===== config.mk =====
export PLATFORM = asap7
export DESIGN_NAME = instr_fetch_issue
export DESIGN_NICKNAME = d
export VERILOG_FILES = /design/src/rtl/avr_pkg.sv /design/src/rtl/ifu_pc_next.sv /design/src/rtl/instr_fetch_issue.sv
export SDC_FILE = /design/constraint.sdc
export NUM_CORES = 1
export LEC_CHECK = 0
export ABC_AREA = 1
export BUFFER_PORTS_ARGS = -buffer_cell BUFx2_ASAP7_75t_R
export CELL_PAD_IN_SITES_DETAIL_PLACEMENT = 1
export CELL_PAD_IN_SITES_GLOBAL_PLACEMENT = 1
export CORE_MARGIN = 1
export CORE_UTILIZATION = 35
export CORNER = WC
export DETAILED_ROUTE_END_ITERATION = 16
export GPL_ROUTABILITY_DRIVEN = 0
export HOLD_SLACK_MARGIN = 12.0
export PLACE_DENSITY = 0.64
export SKIP_LAST_GASP = 1
export SYNTH_ARGS = -nofsm -noshare
export SYNTH_HDL_FRONTEND = slang
export SYNTH_SLANG_ARGS = --single-unit

===== constraint.sdc =====
# times in ps, capacitances in fF
create_clock -name clk -period 1790 [get_ports clk]
set_clock_uncertainty 10 [all_clocks]
set_input_delay 89.5 -clock clk [delete_from_list [all_inputs] [get_ports clk]]
set_output_delay 89.5 -clock clk [all_outputs]
set_load 2 [all_outputs]

===== src/rtl/avr_pkg.sv =====
// Shared opcode constants, FSM encoding and helpers for the fetch/issue front end.
package avr_pkg;

  localparam int unsigned INSTR_W = 16;
  localparam int unsigned ID_W    = 11;

  localparam logic [3:0] OP_JCR   = 4'b1100;
  localparam logic [3:0] OP_BR    = 4'b1111;
  localparam logic [1:0] SUB_JMP  = 2'b11;
  localparam logic [1:0] SUB_CALL = 2'b01;
  localparam logic [1:0] SUB_RET  = 2'b00;

  localparam logic [2:0] ST_FETCH  = 3'd0;
  localparam logic [2:0] ST_LOAD   = 3'd1;
  localparam logic [2:0] ST_EXT    = 3'd2;
  localparam logic [2:0] ST_EXTLD  = 3'd3;
  localparam logic [2:0] ST_DECODE = 3'd4;
  localparam logic [2:0] ST_EXEC   = 3'd5;

  typedef enum logic [2:0] {
    S_FETCH  = ST_FETCH,
    S_LOAD   = ST_LOAD,
    S_EXT    = ST_EXT,
    S_EXTLD  = ST_EXTLD,
    S_DECODE = ST_DECODE,
    S_EXEC   = ST_EXEC
  } state_t;

  // JMP and CALL carry their target in a second word
  function automatic logic is_two_word(input logic [INSTR_W-1:0] w);
    return (w[15:12] == OP_JCR) && ((w[6:5] == SUB_JMP) || (w[6:5] == SUB_CALL));
  endfunction

  function automatic logic is_ret(input logic [INSTR_W-1:0] w);
    return (w[15:12] == OP_JCR) && (w[6:5] == SUB_RET);
  endfunction

  function automatic logic is_branch(input logic [INSTR_W-1:0] w);
    return w[15:12] == OP_BR;
  endfunction

endpackage


===== src/rtl/ifu_pc_next.sv =====
// Next-PC selection: sequential step, RET to lr, JMP/CALL target, or relative branch.
module ifu_pc_next
  import avr_pkg::*;
#(
  parameter int unsigned PC_W = 16
) (
  input  logic [PC_W-1:0]    pc,
  input  logic [PC_W-1:0]    lr,
  input  logic [INSTR_W-1:0] ext_word,
  input  logic [INSTR_W-1:0] ir,
  input  logic               sel_pc_load,
  output logic [PC_W-1:0]    next_pc
);

  logic [PC_W-1:0] len;
  logic [PC_W-1:0] offset;
  logic            unused_ir;

  assign unused_ir = ^ir[11:7];

  // Pick the next PC; all sums wrap modulo 2^PC_W
  always_comb begin
    len     = is_two_word(ir) ? PC_W'(2) : PC_W'(1);
    offset  = {{(PC_W-5){ir[4]}}, ir[4:0]};
    next_pc = pc + len;
    if (sel_pc_load) begin
      if (is_ret(ir)) begin
        next_pc = lr;
      end else if (is_two_word(ir)) begin
        next_pc = ext_word[PC_W-1:0];
      end else if (is_branch(ir)) begin
        next_pc = pc + PC_W'(1) + offset;
      end
    end
  end

endmodule


===== src/rtl/instr_fetch_issue.sv =====
// Fetch/issue front end: reads program memory, holds ir/ext_word, drives the
// decoder enable and updates pc/lr from the decoder's load selects.
module instr_fetch_issue
  import avr_pkg::*;
#(
  parameter int unsigned     PC_W     = 16,
  parameter logic [PC_W-1:0] RESET_PC = '0
) (
  input  logic               clk,
  input  logic               rst_n,
  input  logic               hold,
  output logic [PC_W-1:0]    pmem_addr,
  output logic               pmem_rd_en,
  input  logic [INSTR_W-1:0] pmem_rdata,
  output logic [ID_W-1:0]    ID,
  output logic               en_dec,
  output logic [INSTR_W-1:0] ir,
  output logic [INSTR_W-1:0] ext_word,
  input  logic               sel_pc_load,
  input  logic               sel_LR_load,
  output logic [PC_W-1:0]    pc,
  output logic [PC_W-1:0]    lr,
  output logic               retire
);

  state_t          state_q, state_d;
  logic [PC_W-1:0] next_pc;

  ifu_pc_next #(.PC_W(PC_W)) u_pc_next (
    .pc          (pc),
    .lr          (lr),
    .ext_word    (ext_word),
    .ir          (ir),
    .sel_pc_load (sel_pc_load),
    .next_pc     (next_pc)
  );

  // State register
  always_ff @(posedge clk or negedge rst_n) begin
    if (!rst_n) state_q <= S_FETCH;
    else        state_q <= state_d;
  end

  // Next-state and state-decoded strobes; no read while reset is asserted
  always_comb begin
    state_d    = state_q;
    pmem_rd_en = 1'b0;
    en_dec     = 1'b0;
    retire     = 1'b0;
    pmem_addr  = pc;
    case (state_q)
      S_FETCH: begin
        if (!hold) begin
          pmem_rd_en = rst_n;
          state_d    = S_LOAD;
        end
      end
      S_LOAD:   state_d = is_two_word(pmem_rdata) ? S_EXT : S_DECODE;
      S_EXT: begin
        pmem_rd_en = rst_n;
        pmem_addr  = pc + PC_W'(1);
        state_d    = S_EXTLD;
      end
      S_EXTLD:  state_d = S_DECODE;
      S_DECODE: begin
        en_dec  = 1'b1;
        state_d = S_EXEC;
      end
      S_EXEC: begin
        retire  = 1'b1;
        state_d = S_FETCH;
      end
      default:  state_d = S_FETCH;
    endcase
  end

  assign ID = ir[15:5];

  // Instruction words, PC and link register
  always_ff @(posedge clk or negedge rst_n) begin
    if (!rst_n) begin
      pc       <= RESET_PC;
      lr       <= '0;
      ir       <= '0;
      ext_word <= '0;
    end else begin
      case (state_q)
        S_LOAD:  ir       <= pmem_rdata;
        S_EXTLD: ext_word <= pmem_rdata;
        S_EXEC: begin
          pc <= next_pc;
          if (sel_LR_load) lr <= pc + PC_W'(2);
        end
        default: ;
      endcase
    end
  end

endmodule


; Yosys cells after proc, flatten, opt, wreduce, memory -nomap -nowiden
; Cells that the tools add are included.
[classes]
addsub = 4
n_mul = 0
n_div = 0
n_lt_le_gt_ge = 0
eq_ne = 13
n_shift = 0
n_mux = 13
bitwise_logic = 0
n_reduce_logical = 8
[op_table]
columns = op, count
row1 = $mux 16, 5
row2 = $add 16x16->16, 2
row3 = $add 16x1->16 const B, 1
row4 = $add 16x2->16 const B, 1
row5 = $pmux 3 s5, 1
row6 = $eq 4x4->1 const B, 3
row7 = $eq 3x2->1 const B, 2
row8 = $eq 3x3->1 const B, 2
row9 = $mux 3, 2
row10 = $eq 2x1->1 const B, 2
row11 = $eq 2x2->1 const B, 2
row12 = $eq 3x1->1 const B, 1
row13 = $logic_and 1x1->1, 3
row14 = $logic_not 3->1, 1
row15 = $mux 1, 3
row16 = $logic_not 2->1, 1
row17 = $logic_or 1x1->1, 2
row18 = $mux 2, 1
row19 = $ne 2x2->1 const B, 1
row20 = $pmux 1 s2, 1
row21 = $reduce_and 2->1, 1
[totals]
ff_bits = 67
latchBits = 0
ram_bits = 0
mem_bits_ro = 0
elab_cells = 43
memories = 0

; Longest topological paths before layout
; Gate-level depths: netlist of run 1.
[logic_depth]
ltp_word = 9
depth_mapped = 17
depth_no_buf = 16

; Cells and area by module
; A second synthesis of run 1 with hierarchy kept.
[unflattened]
hier_cells = 742
area_unflattened_um2 = 89.682
[modules_own_cells]
columns = module, n_inst, cells_per_inst, area_each_um2, seq_area_each_um2
row1 = instr_fetch_issue, 1, 411, 55.696, 25.398
row2 = ifu_pc_next, 1, 331, 33.986, 0.000

; Worst setup path after synthesis of run 1
; No wires, ideal clock.
[synth_path]
path_type = register to register
start = register pc[0]
end = register pc[9]
setup_time_ps = 36.7
arrival_time_ps = 615.5
required_ps = 1743.3
slack_ps = 1127.8
stages_incl_launch_ff = 14
path_buffers = 1
synth_period_minus_slack_ps = 662.2
cell_sequence = DFFASRHQNx1 BUFx3 XNOR2x2 FAx1 FAx1 OAI21x1 NAND2x1 OR3x1 NAND2x1 XOR2x1 NOR2x1 OAI21x1 AOI21x1 OAI21x1
[synth_via]
elab_chain_cells = 6
word_cells_on_any_way = 7
[synth_lines]
columns = element, line_no
row1 = from (decl), instr_fetch_issue.sv:21  ; output logic [PC_W-1:0] pc,
row2 = from (signal assigned), instr_fetch_issue.sv:91  ; pc <= next_pc;
row3 = $add 16x1->16, ifu_pc_next.sv:32  ; next_pc = pc + PC_W'(1) + offset;
row4 = $add 16x16->16, ifu_pc_next.sv:32
row5 = $mux 16, ifu_pc_next.sv:31  ; end else if (is_branch(ir)) begin
row6 = $mux 16, ifu_pc_next.sv:29  ; end else if (is_two_word(ir)) begin
row7 = $mux 16, ifu_pc_next.sv:27  ; if (is_ret(ir)) begin
row8 = $mux 16 *, ifu_pc_next.sv:26  ; if (sel_pc_load) begin
; Mark *: on every way between the ends. The rest lies on a longest branch, timed or not.
; A chain may end at the register's enable or synchronous reset.

; Worst setup path in the final report of run 1
[layout_path]
start = register pc[0]
end = register pc[15]
; The elaborated chain is that of the path after synthesis.

==> reports/results.tsv, run 1 <==
metric	value	unit
final_cells	1026	
p_leak	1019	nW
maxSlewHeadroom	18.19	%
htree_levels	3	
status	finished, final reports clean	
final_common_cell	BUFx2	
die_h	17.97	um
p_per_area	3425	nW/um2
first_iter_violations	103	
core	249.5	um2
finalSetupViolCount	0	
yosysUniqueCellTypes	39	
clock_sinks	67	
ys_ff_latch	67	
grt_max_degree	43	
path_delay_family	simple AND/OR/NAND/NOR gates	
io_pins	115	
gr-usage-all-layers	8.834	%
fmaxAchievable	1.296	GHz
netlist_area	89.22	um2
power.switching	173.2	uW
critPathCaptureType	flop	
dpl.cell_count	996	
drive_gt1_share	30.66	%
cp_cell_sequence	NOR2x2 > NAND2x2 > NOR2x2 > INVx2 > NAND2x2 > NAND2x1 > NAND2x1 > NAND2x1 > NOR3x1 > OAI21x1 > NOR2x1 > OAI21x1 > NAND2x1 > OAI21x1 > AOI21x1 > OAI21x1	
period_minus_slack	771.3	ps
drc	0	
hpwl	1.846	mm
irDropWorstVdd	0.9859	mV
dieWidth	17.97	um
crit_slowest_cell	DFFASRHQNx1	
clockRootBuffer	BUFx4	
gr-total-overflow	0	
crit_buf_inv	1	
rr_worst_depth	16	
synth_top_area_share	28.47	%
cts_hold_buffers	1	
p_comb_share	70.1	%
fin_crit_sh	43.09	%
synth.yosys.seq_area_share	28.47	%
slowest_delay	186	ps
finalHoldViolCount	0	
grt_pass1_vias	6465	
hp-class	input pin to flop	
antenna_left	0	
synthTopCellsByArea	DFFASRHQNx1, AO21x1, NOR2x1, OAI21x1, INVx1	
cts_tree	built	
syn_inst	743	
nNetsFinal	928	
cts.clk_slew.worst_paths	33	ps
postSynthAreaPerCell	0.1201	um2
min_from	pmem_rdata[7]	
clock_power_share	7.8	%
cts-resized-gates	0	
numCtsBuffers	9	
final_cell_mix	BUFx2, AO21x1, INVx1	
initial_utilization	35.76	%
viasPerCell	6.692	
worstPathArrival	826	ps
cap_viol_max_count	0	
grt_pass1_wl	3.564	mm
diodes	0	
wire_per_inst	2.296	um
tightest_slew	261.8	ps
reg2reg_slack	1019	ps
grt_setup_unrepaired	no	
critPathRequiredTime	1845	ps
dr.pass1.iters	3	
seqCellArea	25.40	um2
final_max_slew_viol_count	0	
synth_top_area_cell	DFFASRHQNx1	
rows	58	
port-buffer-count	114	
n_fill_cell	1734	
p_int	176.9	uW
clock_latency	93	ps
cts_max_path_buffers	2	
start_kind	flop	
finalPower	351.2	uW
r2r-start	pc[0]	
cts_setup_buffers	0	
hold_path_depth	2	
dieArea	322.7	um2
path_max_fanout	11	
power.share.switching	49.33	%
yosys_warnings	1	
vias	6866	
hold-path-endpoint	ir[7]	
crit_type	flop to flop	
power.share.sequential	22.1	%
area_growth	14.92	%
multi_input_comb_area	53.77	um2
routed_wl	2.356	mm
fin_setup_tns	0	ps
reg2reg_to	pc[15]	
## per-layer routing
layer	track usage, %	up-vias	wire length (um)
M2	21.76	3859	1032
M3	17.03	324	1097
M5	1.768	0	46
M4	2.644	60	179
M6	0	0	0
M1	-	2623	-
M7	0	-	0
## final cells by class
type	count	area share, %
timing repair buffer	139	9.898
tap	116	3.299
clock buffer	14	1.706
sequential	67	24.77
multi-input combinational	510	52.45
clock inverter	2	0.1706
tie	67	2.858
inverter	111	4.849
## power by group through the flow
stage	Combinational (mW)	Clock (mW)	Sequential, mW
2_1_floorplan	0.215	0	0.0676
3_5_place_dp	0.247	0	0.0786
5_1_grt	0.260	0.0290	0.0792
4_1_cts	0.248	0.0276	0.0777
3_3_place_gp	0.247	0	0.0785
6_report	0.246	0.0273	0.0775
## worst register-to-register path, stage delays in order (launching register included)
cell	delay, ps
DFFASRHQNx1	186
NOR2x2	83
NAND2x2	66
NOR2x2	43
INVx2	28
NAND2x2	23
NAND2x1	24
NAND2x1	33
NAND2x1	41
NOR3x1	34
OAI21x1	42
NOR2x1	28
OAI21x1	23
NAND2x1	18
OAI21x1	22
AOI21x1	22
OAI21x1	19
## kinds of logic after synthesis
| kind of cell | synth area share [%] |
|---|---|
| AOI/OAI and AO/OA | 28.53 |
| xor gates and xnor gates | 5.442 |
| adders and majority gates | 0.4576 |
| buffers and inverters | 11.21 |
| DFF | 28.47 |
| other | 0.04903 |
| and+or+nand+nor | 25.84 |
## synthesized netlist by cell type (all sizes together)
library cell,instances
INV,111
NAND3,11
NOR3,8
FA,2
AOI21,32
AND2,27
BUF,54
OA211,3
NOR2,107
AND5,1
DFFASRHQN,67
OA21,37
OAI22,5
AO21,106
TIEHI,1
AOI22,2
OA22,1
OAI21,55
XNOR2,2
AO221,3
AOI211,1
AO22,1
NAND2,55
XOR2,28
OR3,6
AND3,17
## state kept, by name, summed over array words and instances (netlist names)
name	count
ext_word	16
state_q	3
pc	16
lr	16
ir	16
## metrics by stage
step	hold slack (ps)	util (%)	worst slack, ps	cell area (um2)
after floorplan	51.25	-	1128	92.10
after global placement	71.17	39.92	1022	99.58
after detailed placement	72.28	39.92	1017	99.58
after CTS	12.20	40.72	1016	101.6
after global routing	12.08	41.10	974.2	102.5
final	17.68	41.10	1019	102.5
## how the worst max path moves through the flow
stage	start	end	slack, ps	depth (start not counted)
floorplan	pc[0]	pc[9]	1128	13
global placement	pc[0]	pc[15]	1022	16
detailed placement	pc[0]	pc[15]	1017	16
CTS	pc[0]	pc[15]	1016	16
global route	pc[0]	pc[15]	974	16
finish	pc[0]	pc[15]	1019	16
Power figures use the tool's default switching activity.
==> run 2: changes to the inputs <==
ABC_AREA = 0   (was 1)
PLACE_DENSITY = 0.66   (was 0.64)
clock period = 640 ps   (was 1790 ps; I/O delays follow)
==> run 2 against run 1 <==
Flip-flop and latch count unchanged. The run now ends with setup timing unresolved. Combinational power increased to 2.8 times the previous value. Setup slack lost 1100 ps. Count of clock-buffer cells in the layout is 5 lower. Die area fell by 4.7%. Sequential power up 140%. Hold slack worse by 1.4 ps. Design area rose by 8.0%. Clock power rose by 130%. Non-clock buffer count rose by 158. Maximum frequency up 4.9%. Power rose to 2.7 times the previous value.
==> reports/results.tsv, run 2 <==
metric	value	unit	change
status	complete, but fails checks		
violations	setup timing		
finalHoldViolCount	0		unchanged
synth_top_area_cell	DFFASRHQNx1		
vias	7690		+12%
drc	0		unchanged
final_cell_mix	BUFx2, AO21x1, INVx1		
crit_slowest_cell	DFFASRHQNx1		
area_growth	31.07	%	
viasPerCell	6.878		+2.8%
dieWidth	17.53	um	-2.4%
fin_area	110.7	um2	+8.0%
routed_wl	2.579	mm	+9.5%
tightest_slew	220.7	ps	-41.07 ps
die_h	17.53	um	-2.4%
grt_setup_unrepaired	yes		
period_minus_slack	735.4	ps	-35.91 ps
dpl.cell_count	1018		+2.2%
yosysUniqueCellTypes	41		+5.1%
irDropWorstVdd	2.576	mV	+160%
numCtsBuffers	9		unchanged
dr.pass1.iters	4		+1
core	238.5	um2	-4.4%
maxSlewHeadroom	31.02	%	+13 points
grt_pass1_wl	3.930	mm	+10%
final_cells	1118		+9.0%
grt_max_degree	39		-9.3%
clockRootBuffer	BUFx4		
nNetsFinal	1023		+10%
gr-total-overflow	0		unchanged
fin_crit_sh	114.9	%	+72 points
synth.yosys.seq_area_share	30.07	%	+1.6 points
worstPathArrival	786	ps	-40 ps
final_max_slew_viol_count	0		unchanged
synthTopCellsByCount	AO21x1, INVx1, DFFASRHQNx1		
clock_latency	93	ps	about the same
postSynthAreaPerCell	0.1233	um2	+2.7%
critPathRequiredTime	691	ps	-1154 ps
fmaxAchievable	1.360	GHz	+4.9%
ys_ff_latch	67		unchanged
diodes	0		unchanged
synthTopCellsByArea	DFFASRHQNx1, AO21x1, XNOR2x2, NOR2x1, BUFx2		
critPathCaptureType	flop		
io_pins	115		unchanged
synth_top_area_share	30.07	%	+1.6 points
wire_per_inst	2.307	um	+0.46%
finalPower	941.4	uW	+170%
path_max_fanout	4		-7
cts_max_path_buffers	2		unchanged
clock_sinks	67		unchanged
netlist_area	84.46	um2	-5.3%
synth_most_common_cell	AO21x1		
setup_slack	-95.41	ps	-1114 ps
dieArea	307.4	um2	-4.7%
syn_inst	685		-7.8%
cap_viol_max_count	0		unchanged
fin_setup_tns	-906.1	ps	-906.1 ps
rows	57		-1.7%
finish.utilization	46.41	%	+5.3 points
antenna_left	0		unchanged
drive_gt1_share	47.11	%	+16 points
htree_levels	3		unchanged
grt_pass1_vias	7316		+13%
whs	16.30	ps	-1.389 ps
hpwl	1.954	mm	+5.8%
crit_type	flop to flop		
port-buffer-count	114		unchanged
p_per_area	8503	nW/um2	+150%
slowest_delay	102	ps	-84 ps
finalSetupViolCount	15		+15
p_leak	1275	nW	+25%
cts_tree	built		
hp-class	input pin to flop		
synthFlopType	DFFASRHQNx1		
start_kind	flop		
post-place-ws	-108.0	ps	-1125 ps
gr-usage-all-layers	10.10	%	+1.3 points
initial_utilization	35.41	%	-0.35 points
cp_cell_sequence	XNOR2x2 > FAx1 > FAx1 > OR2x2 > AO221x1 > OA21x2 > AOI221x1 > AO32x1 > AO32x1 > XNOR2x2 > OA211x2 > AOI211x1		
place_area	102.0	um2	+2.4%
final_common_cell	BUFx2		
cts.clk_slew.worst_paths	36	ps	+3 ps
path_delay_family	compound AO/OA/AOI/OAI gates		
async_flop_share	100.0	%	unchanged
first_iter_violations	199		+93%
crit_buf_inv	0		-1
yosys_warnings	1		unchanged
-- run 2: cell types whose count changed after synthesis, moves of 23 or more --
cell,before,now
INVx1,103,78
OAI21x1,55,12
NOR2x1,93,51
OR2x2,0,24
XOR2x2,26,1
XNOR2x2,1,50
AOI21x1,32,9
-- run 2: power breakdown --
part / switching [mW] / leakage [nW] / internal, mW
Combinational: 0.333 / 1100 / 0.359
Sequential: 0.0387 / 151 / 0.148
Clock: 0.0386 / 23.0 / 0.0236
Total: 0.410 / 1270 / 0.530
-- run 2: what timing repair did --
item / in CTS / in global routing
setup buffers: 10 / 10
pin swaps: 18 / 16
endpoints found under the hold margin: 78 / 2
hold buffers: 67 / 1
setup endpoints to repair: 18 / 17
-- run 2: area by class of cell --
| class | count | area [um2] |
|---|---|---|
| Timing Repair Buffer | 297 | 22.50 |
| Tie cell | 67 | 2.931 |
| Tap cell | 114 | 3.324 |
| Sequential cell | 67 | 25.40 |
| Clock buffer | 9 | 0.9185 |
| Clock inverter | 6 | 0.5103 |
| Multi-Input combinational cell | 480 | 51.70 |
| Fill cell | 1717 | 127.8 |
| Inverter | 78 | 3.426 |
-- run 2: kinds of logic (layout without fill, tap and decap cells) --
family | after synthesis | after routing | share of synthesized area, %
AOI/OAI and AO/OA | 206 | 206 | 26.39
xor gates and xnor gates | 52 | 52 | 9.891
adders and majority gates | 2 | 2 | 0.4833
buffers and inverters | 137 | 390 | 9.494
DFF | 67 | 67 | 30.07
other | 1 | 67 | 0.05179
and+or+nand+nor | 220 | 220 | 23.61
-- run 2: final timing paths --
kind                                     from     end  slack [ps]  cells past startpoint
min in group asynchronous               rst_n   ir[8]          25                      5
worst max-delay path                    pc[0]  pc[15]         -95                     12
max in group asynchronous               rst_n   lr[7]         504                      5
worst min register to register         lr[13]  lr[13]          87                      1
worst max register to register          pc[0]  pc[15]         -95                     12
worst min-delay path            pmem_rdata[5]   ir[5]          16                      4
-- run 2: routing by layer --
metal	track usage, %	wire, um
M5	1.859	46
M7	0	0
M3	20.81	1271
M6	0	0
M4	3.105	282
M2	23.36	978
-- run 2: worst reg2reg max path: cells and delay by family, from the launching register on --
kind / cells / stage delay [ps]
XOR/XNOR: 2 / 122
AND/OR/NAND/NOR: 1 / 49
adder cells (fa/ha/maj): 2 / 118
AO/OA/AOI/OAI: 7 / 303
flip-flops: 1 / 102
==> run 3: changes to the inputs <==
GPL_TIMING_DRIVEN = 0   (was default)
==> run 3 against run 2 <==
The run still ends with setup timing unresolved. Final cell count down 2.1%. Clock power up 2%. Non-clock buffer count down 24. Setup slack worse by 42 ps. Count of clock-buffer cells in the layout up 1. Routed wire length up 4.5%. Die area unchanged. Utilization down 0.47 points. Global-route usage up 0.45 points. Flip-flop and latch count unchanged. Via count up 0.96%.
==> reports/results.tsv, run 3 (synthesized netlist as in run 2, its figures left out) <==
metric	value	unit	change
cts_max_path_buffers	2		unchanged
maxSlewHeadroom	57.80	%	+27 points
final_cell_mix	BUFx2, AO21x1, INVx1		
fmaxAchievable	1.286	GHz	-5.4%
fin_crit_sh	121.5	%	+6.6 points
grt_pass1_wl	4.040	mm	+2.8%
start_kind	flop		
finalSetupViolCount	16		+1
routed_wl	2.695	mm	+4.5%
grt_pass1_vias	7316		unchanged
setup_slack	-137.8	ps	-42.37 ps
finish.utilization	45.94	%	-0.47 points
p_per_area	8550	nW/um2	+0.55%
area_growth	29.74	%	
p_leak	1255	nW	-1.6%
tightest_slew	135.1	ps	-85.68 ps
path_max_fanout	4		unchanged
fin_area	109.6	um2	-1.0%
gr-total-overflow	0		unchanged
grt_setup_unrepaired	yes		
multi_input_comb_area	51.44	um2	-0.51%
post-place-ws	-234.4	ps	-126.4 ps
clock_sinks	67		unchanged
nNetsFinal	999		-2.3%
place_area	100.2	um2	-1.7%
irDropWorstVdd	2.600	mV	+0.93%
antenna_left	0		unchanged
hpwl	2.021	mm	+3.4%
gr-usage-all-layers	10.55	%	+0.45 points
io_pins	115		unchanged
cts_tree	built		
diodes	0		unchanged
drc	0		unchanged
wire_per_inst	2.461	um	+6.7%
critPathCaptureType	flop		
seqCellArea	25.40	um2	unchanged
crit_type	flop to flop		
dieWidth	17.53	um	unchanged
first_iter_violations	166		-17%
initial_utilization	35.41	%	unchanged
status	complete, but fails checks		
grt_max_degree	27		-31%
core	238.5	um2	unchanged
rows	57		unchanged
finalHoldViolCount	0		unchanged
clockRootBuffer	BUFx4		
dr.pass1.iters	4		unchanged
port-buffer-count	114		unchanged
die_h	17.53	um	unchanged
critPathRequiredTime	694	ps	+3 ps
cts.clk_slew.worst_paths	37	ps	about the same
clock_latency	94	ps	about the same
worstPathArrival	832	ps	+45 ps
htree_levels	3		unchanged
period_minus_slack	777.8	ps	+42.37 ps
hp-class	input pin to flop		
drive_gt1_share	45.57	%	-1.5 points
n_fill_cell	1713		-0.23%
numCtsBuffers	9		unchanged
final_common_cell	BUFx2		
cap_viol_max_count	0		unchanged
dieArea	307.4	um2	unchanged
final_max_slew_viol_count	0		unchanged
vias	7764		+0.96%
violations	setup timing		
viasPerCell	7.090		+3.1%
==> run 3: changes by cell type in the layout (fill, tap and decap cells not counted), moves of 2 or more <==
cell / change
BUFx2: -23
BUFx3: -5
BUFx12f: +3
INVx4: +2
==> run 3: final timing paths <==
check / to / cells after the start / startpoint / slack (ps)
min reg2reg: lr[13] / 1 / lr[13] / 83
min: ir[13] / 4 / pmem_rdata[13] / 16
min in group asynchronous: ir[8] / 6 / rst_n / 24
max in group asynchronous: pc[3] / 9 / rst_n / 437
max: pc[7] / 16 / pc[0] / -138
max reg2reg: pc[7] / 16 / pc[0] / -138
==> run 3: cell type report <==
cell class              instances  area share, %
plain buffers                  58          4.484
clock buffers                  10         0.9047
clock inverters                 6         0.4524
inverters                      78          3.140
multi-input cells             480          46.94
flip-flops and latches         67          23.18
well taps                     114          3.034
tie cells                      67          2.674
repair buffers                215          15.19
==> run 3: metrics by stage <==
step	std cells	hold slack [ps]	total power, mW	TNS (ps)
after floorplan	751	-6.248	0.6813	-1007
after global placement	979	60.43	0.8184	-1837
after detailed placement	982	15.96	0.8258	-1954
after CTS	1083	12.98	0.9254	-1595
after global routing	1095	12.51	0.9748	-1842
final	1095	15.95	0.9370	-1539
==> run 3: report_power, final <==
part	switching, mW	total (mW)	internal [mW]
combinational	0.332	0.688	0.355
clock	0.0389	0.0635	0.0246
sequential	0.0376	0.185	0.148
==> run 3: critical path: stages, from the launching register on <==
cell         delay (ps)
DFFASRHQNx1          97
BUFx6f               36
BUFx12f              25
XNOR2x2              44
FAx1                 35
BUFx3                44
FAx1                 36
AND2x2               44
AO221x1              62
OA21x2               46
AOI221x1             39
BUFx3                39
XNOR2x2              53
OA211x2              49
AO21x1               37
AOI21x1              18
AO221x1              34
==> run 3: layer usage <==
layer | track usage (%) | routed length [um]
M5 | 2.510 | 70
M7 | 0 | 0
M4 | 2.694 | 256
M3 | 22.27 | 1346
M6 | 0 | 0
M2 | 23.71 | 1021
==> run 3: what timing repair did <==
action | in CTS | in global routing
setup endpoints to repair | 16 | 21
pin swaps | 16 | 24
resized for setup | 8 | 14
setup buffers | 19 | 14
hold buffers | 66 | 0
hold endpoints to repair | 87 | 0
